--- src/rtl/mips_fetch_pkg.sv ---
// Shared definitions for the instruction-fetch sequencer.
//   fetch_state_t : sequencer states (HALTED is only reachable when the
//                   FETCH_HALT_EN macro is defined)
//   HALT_WORD     : syscall encoding that stops fetching in halt builds
//   DEF_*         : default widths, reset PC and sequential PC increment
package mips_fetch_pkg;

   typedef enum logic [2:0] {
      IDLE   = 3'd0,
      REQ    = 3'd1,
      DRAIN  = 3'd2,
      VALID  = 3'd3,
      HALTED = 3'd4
   } fetch_state_t;

   localparam logic [31:0] HALT_WORD    = 32'h0000_000C;
   localparam int          DEF_ADDR_W   = 32;
   localparam int          DEF_DATA_W   = 32;
   localparam logic [31:0] DEF_RESET_PC = 32'h0000_0000;
   localparam int          DEF_PC_STEP  = 4;

endpackage

--- src/rtl/fetch_pc_next.sv ---
// Next-PC selection for the fetch sequencer (purely combinational).
// Ports:
//   pc          in   ADDR_W  current PC register
//   redirectPc  in   ADDR_W  control-flow target; low two bits are dropped
//   selRedirect in   1       take the redirect target (highest priority)
//   selStep     in   1       advance to the sequential successor
//   pcNext      out  ADDR_W  value the PC register loads this cycle
//   pcPlus4     out  ADDR_W  pc + PC_STEP, wrapping modulo 2^ADDR_W
module fetch_pc_next import mips_fetch_pkg::*; #(
   parameter int ADDR_W  = DEF_ADDR_W,
   parameter int PC_STEP = DEF_PC_STEP
) (
   input  logic [ADDR_W-1:0] pc,
   input  logic [ADDR_W-1:0] redirectPc,
   input  logic              selRedirect,
   input  logic              selStep,
   output logic [ADDR_W-1:0] pcNext,
   output logic [ADDR_W-1:0] pcPlus4
);

   localparam logic [ADDR_W-1:0] STEP       = ADDR_W'(PC_STEP);
   localparam logic [ADDR_W-1:0] ALIGN_MASK = ~(ADDR_W'(3));

   // Plain modular add: the top word wraps to zero without any flag.
   assign pcPlus4 = pc + STEP;

   always_comb begin
      pcNext = pc;
      if (selRedirect) begin
         pcNext = redirectPc & ALIGN_MASK;
      end else if (selStep) begin
         pcNext = pcPlus4;
      end
   end

endmodule

--- src/rtl/fetch_sequencer.sv ---
// Multi-cycle instruction-fetch controller. Owns the PC, issues one word
// fetch at a time to a variable-latency memory and presents each returned
// instruction (with its PC and PC+step) to the datapath.
// Build option: define FETCH_HALT_EN to stop fetching after the syscall
// word (HALT_WORD) is accepted; otherwise halted is tied low.
// Ports:
//   clk, rst_n          clock; asynchronous active-low reset
//   imem_req/imem_addr  fetch request and address (held until imem_ack)
//   imem_ack/imem_rdata memory response for the outstanding request
//   if_valid/if_ready   instruction handshake to the datapath
//   if_inst/if_pc/if_pc_plus4  delivered instruction, its PC and PC+step
//   redirect/redirect_pc       control-flow change and its target
//   stall               holds off starting a new fetch
//   halted              fetch stopped by the halt instruction
//   dbgState            current sequencer state (fetch_state_t encoding)
//
// Handshake rules: imem_req, once raised, stays high with imem_addr stable
// until the cycle imem_ack is seen (only reset withdraws it). if_valid,
// once raised, holds if_inst/if_pc/if_pc_plus4 stable until the cycle
// if_valid & if_ready is seen; a redirect in that cycle cancels the
// transfer and the instruction counts as not accepted.
module fetch_sequencer import mips_fetch_pkg::*; #(
   parameter int                ADDR_W   = DEF_ADDR_W,
   parameter int                DATA_W   = DEF_DATA_W,
   parameter logic [ADDR_W-1:0] RESET_PC = ADDR_W'(DEF_RESET_PC),
   parameter int                PC_STEP  = DEF_PC_STEP
) (
   input  logic              clk,
   input  logic              rst_n,
   output logic              imem_req,
   output logic [ADDR_W-1:0] imem_addr,
   input  logic              imem_ack,
   input  logic [DATA_W-1:0] imem_rdata,
   output logic              if_valid,
   input  logic              if_ready,
   output logic [DATA_W-1:0] if_inst,
   output logic [ADDR_W-1:0] if_pc,
   output logic [ADDR_W-1:0] if_pc_plus4,
   input  logic              redirect,
   input  logic [ADDR_W-1:0] redirect_pc,
   input  logic              stall,
   output logic              halted,
   output logic [2:0]        dbgState
);

   localparam logic [ADDR_W-1:0] RESET_PC_PLUS = RESET_PC + ADDR_W'(PC_STEP);

   fetch_state_t      state;
   fetch_state_t      stateNext;
   logic [ADDR_W-1:0] pc;
   logic [ADDR_W-1:0] pcNext;
   logic [ADDR_W-1:0] pcPlus4;
   logic [ADDR_W-1:0] addrQ;
   logic [DATA_W-1:0] instQ;
   logic [ADDR_W-1:0] ifPcQ;
   logic [ADDR_W-1:0] ifPcPlus4Q;
   logic              selRedirect;
   logic              selStep;
   logic              capture;

   fetch_pc_next #(
      .ADDR_W  (ADDR_W),
      .PC_STEP (PC_STEP)
   ) uPcNext (
      .pc          (pc),
      .redirectPc  (redirect_pc),
      .selRedirect (selRedirect),
      .selStep     (selStep),
      .pcNext      (pcNext),
      .pcPlus4     (pcPlus4)
   );

   // Next-state / control decode. Redirect is checked first everywhere so
   // it overrides both the memory response and the datapath handshake.
   always_comb begin
      stateNext   = state;
      selRedirect = 1'b0;
      selStep     = 1'b0;
      capture     = 1'b0;
      case (state)
         IDLE: begin
            if (redirect) begin
               selRedirect = 1'b1;
               stateNext   = stall ? IDLE : REQ;
            end else if (!stall) begin
               stateNext = REQ;
            end
         end
         REQ: begin
            if (redirect) begin
               selRedirect = 1'b1;
               // Without an ack the old request is still in flight and must
               // be drained before the new address can be issued.
               stateNext   = imem_ack ? REQ : DRAIN;
            end else if (imem_ack) begin
               capture   = 1'b1;
               stateNext = VALID;
            end
         end
         DRAIN: begin
            // A later redirect simply replaces the pending target.
            if (redirect) begin
               selRedirect = 1'b1;
            end
            if (imem_ack) begin
               stateNext = REQ;
            end
         end
         VALID: begin
            if (redirect) begin
               selRedirect = 1'b1;
               stateNext   = stall ? IDLE : REQ;
            end else if (if_ready) begin
               selStep   = 1'b1;
               stateNext = stall ? IDLE : REQ;
`ifdef FETCH_HALT_EN
               if (instQ == DATA_W'(HALT_WORD)) begin
                  stateNext = HALTED;
               end
`endif
            end
         end
`ifdef FETCH_HALT_EN
         HALTED: begin
            stateNext = HALTED;
         end
`endif
         default: begin
            stateNext = IDLE;
         end
      endcase
   end

   always_ff @(posedge clk or negedge rst_n) begin
      if (!rst_n) begin
         state      <= IDLE;
         pc         <= RESET_PC;
         addrQ      <= RESET_PC;
         instQ      <= '0;
         ifPcQ      <= RESET_PC;
         ifPcPlus4Q <= RESET_PC_PLUS;
      end else begin
         state <= stateNext;
         pc    <= pcNext;
         // While a request waits for its ack pcNext equals pc, so reloading
         // here never moves the address of an outstanding request.
         if (stateNext == REQ) begin
            addrQ <= pcNext;
         end
         if (capture) begin
            instQ      <= imem_rdata;
            ifPcQ      <= pc;
            ifPcPlus4Q <= pcPlus4;
         end
      end
   end

   assign imem_req    = (state == REQ) || (state == DRAIN);
   assign imem_addr   = addrQ;
   assign if_valid    = (state == VALID);
   assign if_inst     = instQ;
   assign if_pc       = ifPcQ;
   assign if_pc_plus4 = ifPcPlus4Q;
   assign dbgState    = state;

`ifdef FETCH_HALT_EN
   assign halted = (state == HALTED);
`else
   assign halted = 1'b0;
`endif

endmodule

--- config.mk ---
export PLATFORM = asap7
export DESIGN_NAME = fetch_sequencer
export DESIGN_NICKNAME = d
export VERILOG_FILES = /design/src/rtl/mips_fetch_pkg.sv /design/src/rtl/fetch_pc_next.sv /design/src/rtl/fetch_sequencer.sv
export SDC_FILE = /design/constraint.sdc
export NUM_CORES = 1
export LEC_CHECK = 0
export BUFFER_PORTS_ARGS = -buffer_cell BUFx2_ASAP7_75t_R
export CAP_MARGIN = 30
export CORE_MARGIN = 2
export CORE_UTILIZATION = 45
export CORNER = BC
export DETAILED_ROUTE_END_ITERATION = 16
export HOLD_SLACK_MARGIN = 8.0
export PLACE_DENSITY = 0.69
export SYNTH_ARGS = -nofsm -noshare
export SYNTH_HDL_FRONTEND = slang
export SYNTH_HIERARCHICAL = 1
export SYNTH_MINIMUM_KEEP_SIZE = 0
export SYNTH_SLANG_ARGS = --single-unit
--- constraint.sdc ---
# times in ps, capacitances in fF
create_clock -name clk -period 450 [get_ports clk]
set_input_delay 22.5 -clock clk [delete_from_list [all_inputs] [get_ports clk]]
set_output_delay 22.5 -clock clk [all_outputs]
set_load 1 [all_outputs]
==> out/results.txt, run 1 <==
Outcome -> completed
Worst setup EP type -> flop
Fin. Hold Viols -> 0
Max VDD drop -> 4.82 mV
Ports -> 204
Fin nets -> 1503
Avg WL per Cell -> 2.12 um
DRC -> 0
Syn_area_per_cell -> 0.142 um2
Routed M3 length -> 1540 um
FFs w/ async S/R, synth -> 100%
Logic pwr share -> 44.3%
Netlist Area Pre-Place -> 129 um2
Worst Path Arrival -> 358 ps
First-pass GRT wire length -> 5050 um
Max Fclk -> 3220 MHz
Fin Hold WS -> 11.7 ps
Total track usage -> 9.04%
RSZ-0062 raised after global routing -> false
Final setup skew -> 3.97 ps
Skew-Pair Late Insertion Delay -> 63 ps
Final wirelength -> 3330 um
Via count -> 10245
Pin count of the biggest net entering global routing -> 47
Top FF cell, synth -> DFFASRHQNx1
FF+latch count, synth -> 162
CTS tree -> built
Endpoints failing setup -> 0
Fin crit period -> 310 ps
N_diodes -> 0
Sw frac -> 32.9%
Area growth syn-to-layout -> 31.7%
Clk sink count -> 162
Starting Density -> 45.7%
Max Cap Viol -> 0
CTS H-tree lvls -> 4
Sequential area share after synthesis -> 47.7%
Measured slew at the worst slew-check pin -> 183 ps
Routed Antenna Nets -> 0
Core Box Area -> 282 um2
Setup TNS -> 0 ps
Die ar. -> 437 um2
Leakage -> 86.8 nW
Ys Warns -> 33
Unique cell type count in the Yosys netlist -> 38
CTS buffer count -> 17
Internal power -> 1.75 mW
Crit path required time -> 498 ps
Clk pwr share -> 19.6%
Detailed router's first-iteration violation count -> 270
WS Path Type -> flop to flop
WL M4 -> 402 um
Synth Instances -> 909
Vias in the first global route -> 9104
Largest cells by area after synthesis -> DFFASRHQNx1 48%, INVx1 6.1%, AND2x2 6.0%
Hold/Removal Path Class -> primary input to flop
M2 WL -> 1240 um
Post_cts resized -> 0
RD Place Congestion -> 0.571
Seq pwr share -> 36.1%
FILL cells -> 1441
DP HPWL -> 2320 um
Pre-antenna DRT Iters -> 4
PwrDens -> 15400 mW/mm2
Crit-path max FO -> 15
PortBufs -> 199
Vias per inst -> 6.53
Clock Pin Slew Worst Setup and Hold Paths -> 14 ps
Slew HR -> 42.9%
Max Transition Viols Final -> 0
Die Span Y -> 20.9 um
Total congestion overflow -> 0
Root buffer cell -> BUFx4
Clock Tree Buf Depth -> 2
Share of cells above drive strength 1 -> 50.8%
Yosys top cell area share -> 47.7%
P_sw -> 0.858 mW
CP Launch Type -> flop
Fin crit share -> 69.0%
# rows -> 62
Area leader, netlist -> DFFASRHQNx1
Die width -> 20.9 um
-- per-layer routing --
layer  share of wire (%)  global-route usage, %
M2                    37                   20.9
M3                    46                   17.5
M4                    12                   3.14
M5                   4.4                   2.81
M6                     0                      0
M7                     0                      0
-- final cells by class --
cell class / instances / area (um2) / area share [%]
clock buffers: 21 / 4.18 / 2.47
flip-flops and latches: 162 / 61.4 / 36.2
clock inverters: 11 / 1.52 / 0.894
multi-input cells: 500 / 53.4 / 31.5
tie cells: 164 / 7.17 / 4.23
repair buffers: 403 / 30.1 / 17.7
inverters: 185 / 8.16 / 4.82
well taps: 124 / 3.62 / 2.13
-- placed cells by master, fill, tap and decap left out, drive strengths merged, types with 19 or more instances in the layout --
master     count
BUF          424
INV          194
DFFASRHQN    162
TIEHI        162
AND2          91
AO21          79
OA21          69
NAND2         47
AND4          34
OR3           33
AND3          28
XNOR2         23
XOR2          19
OA31          19
-- power by group through the flow --
| stage | clock network, mW | logic (mW) | registers [mW] |
|---|---|---|---|
| final | 0.511 | 1.16 | 0.940 |
| after global routing | 0.532 | 1.22 | 0.950 |
| after CTS | 0.516 | 1.16 | 0.941 |
| after detailed placement | 0 | 1.11 | 0.954 |
| after global placement | 0 | 1.10 | 0.951 |
| after floorplan | 0 | 0.789 | 0.936 |
-- registers in the layout (all words and copies together), names as in the netlist --
signal	cells
if_inst	32
if_pc	32
if_pc_plus4	32
imem_addr	32
pc	32
dbgState	2
-- metrics by stage --
step                      util, %  setup WS (ps)  area (um2)  power, mW  std cells
after floorplan                 -            190         136       1.72       1071
after detailed placement     53.1            135         150       2.06       1344
after CTS                    60.1            145         169       2.62       1569
after global placement       53.0            136         149       2.05       1343
final                        60.1            140         170       2.61       1570
after global routing         60.1            134         170       2.70       1570
-- cells in the mapped netlist (all sizes together), types with 2 or more instances --
| cell | count |
|---|---|
| AND3 | 28 |
| NAND3 | 5 |
| XOR2 | 19 |
| NAND2 | 47 |
| AND2 | 91 |
| AND4 | 34 |
| XNOR2 | 23 |
| OR3 | 33 |
| NOR2 | 4 |
| DFFASRHQN | 162 |
| OA211 | 2 |
| OA21 | 69 |
| AO32 | 2 |
| OAI21 | 3 |
| OR2 | 14 |
| BUF | 60 |
| INV | 185 |
| AOI21 | 4 |
| AO221 | 5 |
| AND5 | 16 |
| AO21 | 79 |
| OA31 | 19 |
-- worst paths after layout --
kind | start | end | slack [ps] | depth (start not counted)
max | dbgState[1]$_DFF_PN0_ | imem_addr[23]$_DFFE_PN0P_ | 140 | 8
min | redirect_pc[4] | pc[4]$_DFF_PN0_ | 12 | 5
max reg2reg | dbgState[1]$_DFF_PN0_ | imem_addr[23]$_DFFE_PN0P_ | 140 | 8
min reg2reg | pc[2]$_DFF_PN0_ | if_pc[2]$_DFFE_PN0P_ | 45 | 2
max in group asynchronous | rst_n | if_pc_plus4[2]$_DFFE_PN1P_ | 372 | 6
min in group asynchronous | rst_n | if_pc_plus4[29]$_DFFE_PN0P_ | 15 | 5
-- critical path: stages (launching register included) --
cell and delay, ps:
DFFASRHQNx1 73, NOR2x1 19, AND3x1 53, AND4x1 35, AND4x1 38, AND3x1 23, OA31x2 21, OR3x1 12
OA21x2 16
-- logic make-up (layout without fill, tap and decap cells) --
| kind of cell | Yosys count | count (layout) | share of synthesized area [%] |
|---|---|---|---|
| AND/OR/NAND/NOR | 274 | 274 | 19.9 |
| XOR/XNOR | 42 | 42 | 5.24 |
| AO/OA/AOI/OAI | 184 | 184 | 16.4 |
| other | 2 | 164 | 0.0679 |
| flip-flops | 162 | 162 | 47.7 |
| buffers and inverters | 245 | 620 | 10.8 |
-- timing repair --
item                                   CTS  global route
setup buffers                            0             0
endpoints found under the hold margin  113             1
setup endpoints to repair                0             0
hold buffers                           193             1
Power figures use the tool's default switching activity.
==> run 2: changes to the inputs <==
- ABC_AREA: unset -> 1
- PLACE_DENSITY: 0.69 -> 0.68
- clock period: 450 -> 300 ps (I/O delays scaled with it)
==> out/results.txt, run 2 <==
R2R depth -> 7 (was 8)
Hold Crit Depth -> 6 (was 5)
FFs w/ async S/R, synth -> 100% (unchanged)
Yosys top cell area share -> 43.2% (was 47.7%)
Pwr Total -> 4.48 mW (was 2.61 mW)
Synth Instances -> 998 (was 909)
Clock Tree Buf Depth -> 2 (unchanged)
Max VDD drop -> 6.34 mV (was 4.82 mV)
Routed Antenna Nets -> 0 (unchanged)
Vias in the first global route -> 9980 (was 9104)
Commonest non-fill, non-tap cell in the layout -> BUFx2 (unchanged)
Measured slew at the worst slew-check pin -> 163 ps (was 183 ps)
Max Fclk -> 3650 MHz (was 3220 MHz)
Fin nets -> 1673 (was 1503)
Largest cells by area after synthesis -> DFFASRHQNx1 43%, AO21x1 7.5%, NAND3x2 6.2% (was DFFASRHQNx1 48%, INVx1 6.1%, AND2x2 6.0%)
WS Path Type -> flop to flop (unchanged)
Detailed router's first-iteration violation count -> 206 (was 270)
CTS tree -> built (unchanged)
Most frequent cells in the layout -> 457 x BUFx2, 195 x INVx1, 162 x DFFASRHQNx1, 162 x TIEHIx1, 122 x AO21x1 (was 392 x BUFx2, 181 x INVx1, 162 x DFFASRHQNx1, 162 x TIEHIx1, 89 x AND2x2)
Worst Path Arrival -> 323 ps (was 358 ps)
Die Span Y -> 21.8 um (was 20.9 um)
Fin. Hold Viols -> 0 (unchanged)
Syn_area_per_cell -> 0.142 um2 (about the same)
Delay of the slowest critical-path stage -> 52 ps (was 73 ps)
Unique cell type count in the Yosys netlist -> 34 (was 38)
Hold/Removal Path Class -> primary input to flop (unchanged)
Clk sink count -> 162 (unchanged)
Count leader, synth -> INVx1 (unchanged)
Ys Warns -> 33 (unchanged)
Worst setup EP type -> flop (unchanged)
# rows -> 65 (was 62)
Top post-synthesis cells by count -> 195 x INVx1, 162 x DFFASRHQNx1, 122 x AO21x1 (was 181 x INVx1, 162 x DFFASRHQNx1, 89 x AND2x2)
DRC -> 0 (unchanged)
Skew-Pair Late Insertion Delay -> 65 ps (was 63 ps)
Ports -> 204 (unchanged)
Die width -> 21.8 um (was 20.9 um)
CTS buffer count -> 17 (unchanged)
Worst hold endpoint -> dbgState[1]$_DFF_PN0_ (was pc[4]$_DFF_PN0_)
Sequential area share after synthesis -> 43.2% (was 47.7%)
DP HPWL -> 2560 um (was 2320 um)
Post_cts resized -> 0 (unchanged)
Area growth syn-to-layout -> 32.9% (was 31.7%)
CTS H-tree lvls -> 4 (unchanged)
Pre-antenna DRT Iters -> 4 (unchanged)
Clock Pin Slew Worst Setup and Hold Paths -> 13 ps (was 14 ps)
Crit-path slowest cell -> BUFx3 (was DFFASRHQNx1)
Crit-path cells -> BUFx3, NOR2x2, BUFx3, AND3x1, BUFx2, AO21x1, BUFx2 (was NOR2x1, AND3x1, AND4x1, AND4x1, AND3x1, OA31x2, OR3x1, OA21x2)
Pin count of the biggest net entering global routing -> 65 (was 47)
Root buffer cell -> BUFx4 (unchanged)
Area leader, netlist -> DFFASRHQNx1 (unchanged)
Starting Density -> 45.8% (was 45.7%)
FILL cells -> 1576 (was 1441)
Final wirelength -> 3570 um (was 3330 um)
Vias per inst -> 6.25 (was 6.53)
Finished Core Util -> 60.8% (was 60.1%)
Top FF cell, synth -> DFFASRHQNx1 (unchanged)
Final setup skew -> 5.74 ps (was 3.97 ps)
Slew HR -> 49.1% (was 42.9%)
Netlist Area Pre-Place -> 142 um2 (was 129 um2)
Reg-to-Reg End -> if_inst[15]$_DFFE_PN0P_ (was imem_addr[23]$_DFFE_PN0P_)
Fin crit period -> 274 ps (was 310 ps)
Leakage -> 94.5 nW (was 86.8 nW)
Share of cells above drive strength 1 -> 41.0% (was 50.8%)
FF+latch count, synth -> 162 (unchanged)
R2r setup slk -> 26 ps (was 140 ps)
Avg WL per Cell -> 2.04 um (was 2.12 um)
Outcome -> completed (unchanged)
RD Place Congestion -> 0.560 (was 0.571)
Max Cap Viol -> 0 (unchanged)
Endpoints failing setup -> 0 (unchanged)
Reg2Reg Launch Point -> dbgState[0]$_DFF_PN0_ (was dbgState[1]$_DFF_PN0_)
Crit path required time -> 349 ps (was 498 ps)
PwrDens -> 23700 mW/mm2 (was 15400 mW/mm2)
Fin crit share -> 91.4% (was 69.0%)
N_diodes -> 0 (unchanged)
CP Launch Type -> flop (unchanged)
Via count -> 10917 (was 10245)
Total track usage -> 9.07% (was 9.04%)
First-pass GRT wire length -> 5530 um (was 5050 um)
Total congestion overflow -> 0 (unchanged)
PortBufs -> 199 (unchanged)
Core Box Area -> 311 um2 (was 282 um2)
Hold Crit Start -> imem_ack (was redirect_pc[4])
Die ar. -> 474 um2 (was 437 um2)
Setup TNS -> 0 ps (unchanged)
Max Transition Viols Final -> 0 (unchanged)
RSZ-0062 raised after global routing -> false (unchanged)
Crit-path max FO -> 64 (was 15)
==> run 2: worst max-delay path by stage <==
| stage | from | endpoint |
|---|---|---|
| after floorplan | dbgState[1]$_DFF_PN0_ | imem_addr[11]$_DFFE_PN0P_ |
| after global placement | dbgState[1]$_DFF_PN0_ | imem_addr[23]$_DFFE_PN0P_ |
| after detailed placement | dbgState[1]$_DFF_PN0_ | imem_addr[23]$_DFFE_PN0P_ |
| after CTS | dbgState[0]$_DFF_PN0_ | if_inst[6]$_DFFE_PN0P_ |
| after global routing | dbgState[0]$_DFF_PN0_ | if_inst[15]$_DFFE_PN0P_ |
| final | dbgState[0]$_DFF_PN0_ | if_inst[15]$_DFFE_PN0P_ |
==> run 2: timing repair <==
item,CTS,global route
endpoints found under the hold margin,143,4
setup endpoints to repair,0,0
hold buffers,256,3
setup buffers,0,0
==> run 2: final cells by class <==
cell class	instances	area [um2]	area share [%]
Timing Repair Buffer	486	36.6	19.4
Clock buffer	21	4.18	2.21
Tap cell	130	3.79	2.01
Multi-Input combinational cell	573	65.2	34.5
Inverter	199	8.92	4.72
Clock inverter	11	1.69	0.895
Tie cell	164	7.17	3.80
Sequential cell	162	61.4	32.5
==> run 2: power by group <==
group / internal (mW) / switching, mW / leakage, nW
registers: 1.23 / 0.108 / 18.5
clock network: 0.416 / 0.347 / 4.80
logic: 1.01 / 1.37 / 71.2
==> run 2: cell families (layout without fill, tap and decap cells) <==
family / count (synthesis) / in the layout / share of synthesized area (%)
and+or+nand+nor: 334 / 334 / 28.2
buffers and inverters: 261 / 717 / 10.9
AOI/OAI and AO/OA: 223 / 223 / 15.8
DFF: 162 / 162 / 43.2
xor gates and xnor gates: 16 / 16 / 1.80
other: 2 / 164 / 0.0615
==> run 2: worst max-delay path: cells and delay by family, from the launching register on <==
family                 cells  cell delay, ps
AOI/OAI and AO/OA          1              11
and+or+nand+nor            2              54
DFF                        1              50
buffers and inverters      4             113
==> run 2: metrics by stage <==
| step | setup WS (ps) | hold WS [ps] | instance area [um2] | instances |
|---|---|---|---|---|
| 6_report | 25.7 | 11.3 | 189 | 1746 |
| 5_1_grt | 24.6 | 9.00 | 189 | 1746 |
| 4_1_cts | 46.2 | 8.49 | 189 | 1743 |
| 3_5_place_dp | 58.8 | 33.5 | 164 | 1455 |
| 3_3_place_gp | 60.8 | 33.4 | 164 | 1455 |
| 2_1_floorplan | 55.9 | -10.8 | 149 | 1160 |
==> run 2: layer usage <==
metal / GRT usage, % / wire length (um) / vias to the layer above
M1: - / - / 4112
M2: 21.4 / 1370 / 5941
M3: 17.3 / 1640 / 765
M4: 3.81 / 444 / 97
M5: 1.99 / 101 / 2
M6: 0 / 0 / 0
M7: 0 / 0 / -
==> run 3: changes to the inputs <==
- CORE_UTILIZATION: 45 -> 55
- PLACE_DENSITY: 0.68 -> 0.8
==> out/results.txt, run 3 (synthesis results as in run 2) <==
RD Place Congestion -> 0.577 (was 0.560)
CTS H-tree lvls -> 4 (unchanged)
Internal power -> 2.56 mW (was 2.65 mW)
Avg WL per Cell -> 2.09 um (was 2.04 um)
Die Span Y -> 20.1 um (was 21.8 um)
Final setup skew -> 3.96 ps (was 5.74 ps)
Ports -> 204 (unchanged)
RSZ-0062 raised after global routing -> false (unchanged)
WS Path Type -> flop to flop (unchanged)
Final wirelength -> 3580 um (was 3570 um)
Core Box Area -> 250 um2 (was 311 um2)
N_diodes -> 0 (unchanged)
Vias in the first global route -> 10075 (was 9980)
Fin nets -> 1656 (was 1673)
FILL cells -> 1069 (was 1576)
Max Cap Viol -> 0 (unchanged)
Logic pwr share -> 52.4% (was 53.1%)
Clk pwr share -> 16.8% (was 17.0%)
Setup TNS -> 0 ps (unchanged)
Placed cells -> 1440 (was 1455)
Total track usage -> 10.6% (was 9.07%)
Via count -> 11101 (was 10917)
Fin crit share -> 95.9% (was 91.4%)
PwrDens -> 23400 mW/mm2 (was 23700 mW/mm2)
Worst setup EP type -> flop (unchanged)
Vias per inst -> 6.47 (was 6.25)
Max Fclk -> 3480 MHz (was 3650 MHz)
Measured slew at the worst slew-check pin -> 196 ps (was 163 ps)
Endpoints failing setup -> 0 (unchanged)
Total congestion overflow -> 0 (unchanged)
First-pass GRT wire length -> 5580 um (was 5530 um)
Hold/Removal Path Class -> primary input to flop (unchanged)
Clock Tree Buf Depth -> 2 (unchanged)
Detailed router's first-iteration violation count -> 255 (was 206)
Non-filler instance count after layout -> 1715 (was 1746)
CP Launch Type -> flop (unchanged)
Most frequent cells in the layout -> 441 x BUFx2, 195 x INVx1, 162 x DFFASRHQNx1, 162 x TIEHIx1, 122 x AO21x1 (was 457 x BUFx2, 195 x INVx1, 162 x DFFASRHQNx1, 162 x TIEHIx1, 122 x AO21x1)
CTS buffer count -> 17 (unchanged)
Pin count of the biggest net entering global routing -> 65 (unchanged)
Max VDD drop -> 8.57 mV (was 6.34 mV)
Die width -> 20.1 um (was 21.8 um)
Crit-path max FO -> 64 (unchanged)
Outcome -> completed (unchanged)
Fin crit period -> 288 ps (was 274 ps)
Skew-Pair Late Insertion Delay -> 63 ps (was 65 ps)
Area growth syn-to-layout -> 31.9% (was 32.9%)
Starting Density -> 56.8% (was 45.8%)
Routed Antenna Nets -> 0 (unchanged)
Fin worst setup slack -> 12.4 ps (was 25.7 ps)
Sw frac -> 41.8% (was 40.8%)
# rows -> 58 (was 65)
M2 Usage GRT -> 25.4% (was 21.4%)
Fin. Hold Viols -> 0 (unchanged)
DP HPWL -> 2420 um (was 2560 um)
Max Transition Viols Final -> 0 (unchanged)
Pre-antenna DRT Iters -> 4 (unchanged)
PortBufs -> 199 (unchanged)
Die ar. -> 403 um2 (was 474 um2)
Seq pwr share -> 30.9% (was 29.9%)
Slew HR -> 38.8% (was 49.1%)
Gr busiest metal -> M2 (unchanged)
Worst Path Arrival -> 335 ps (was 323 ps)
Clock Pin Slew Worst Setup and Hold Paths -> 15 ps (was 13 ps)
P_sw -> 1.83 mW (about the same)
Leakage -> 93.7 nW (was 94.5 nW)
Root buffer cell -> BUFx4 (unchanged)
CTS tree -> built (unchanged)
M3 Track Usage GR -> 20.8% (was 17.3%)
Commonest non-fill, non-tap cell in the layout -> BUFx2 (unchanged)
Crit path required time -> 348 ps (was 349 ps)
Worst slack, placed -> 42.8 ps (was 58.8 ps)
DRC -> 0 (unchanged)
Grt M4 use -> 3.86% (was 3.81%)
Share of cells above drive strength 1 -> 40.3% (was 41.0%)
Clk sink count -> 162 (unchanged)
Post_cts resized -> 0 (unchanged)
==> run 3: changes by cell type in the layout (fill, tap and decap cells not counted), sizes merged <==
cell,change
CKINVDC,+2
INV,+1
BUF,-20
==> run 3: worst paths after layout <==
path | start | slack [ps] | cells past startpoint | endpoint
min reg2reg | imem_addr[3]$_DFFE_PN0P_ | 46 | 3 | imem_addr[3]$_DFFE_PN0P_
max reg2reg | dbgState[0]$_DFF_PN0_ | 12 | 7 | if_inst[2]$_DFFE_PN0P_
min | imem_rdata[11] | 11 | 6 | if_inst[11]$_DFFE_PN0P_
min in group asynchronous | rst_n | 16 | 6 | if_pc_plus4[25]$_DFFE_PN0P_
max | dbgState[0]$_DFF_PN0_ | 12 | 7 | if_inst[2]$_DFFE_PN0P_
max in group asynchronous | rst_n | 203 | 6 | pc[5]$_DFF_PN0_
==> run 3: repair_timing <==
action,CTS,global route
endpoints found under the hold margin,143,2
setup buffers,0,0
hold buffers,241,2
==> run 3: routing by layer <==
layer	wire length [um]	part of all wire, %
M2	1250	35
M3	1710	48
M4	532	15
M5	92	2.6
M6	0	0
M7	0	0
==> run 3: layout make-up <==
cell class	instances	area [um2]	area share, %
clock buffer	18	3.60	1.92
clock inverter	14	2.48	1.32
inverter	199	8.92	4.76
multi-input combinational	573	65.2	34.8
sequential	162	61.4	32.7
tap	116	3.38	1.80
tie	164	7.17	3.83
timing repair buffer	469	35.4	18.9
==> run 3: worst max-delay path: stages, from the launching register on <==
cell and delay (ps):
DFFASRHQNx1 71, BUFx3 35, NOR2x2 16, BUFx3 48, AND3x1 34, BUFx2 14, AO21x1 12, BUFx2 13
==> run 3: stage by stage <==
stage	area [um2]	hold slack (ps)	total power [mW]	utilization, %
global placement	164	33.1	3.51	65.4
finish	188	10.6	4.39	74.9
CTS	187	8.02	4.39	74.9
detailed placement	164	33.7	3.54	65.4
global route	188	8.58	4.54	74.9
floorplan	149	-10.8	3.08	-
==> run 3: power groups by stage <==
stage | clock network (mW) | logic [mW] | registers, mW
6_report | 0.736 | 2.30 | 1.36
5_1_grt | 0.765 | 2.41 | 1.37
4_1_cts | 0.741 | 2.29 | 1.35
3_5_place_dp | 0 | 2.16 | 1.37
3_3_place_gp | 0 | 2.15 | 1.37
2_1_floorplan | 0 | 1.73 | 1.35
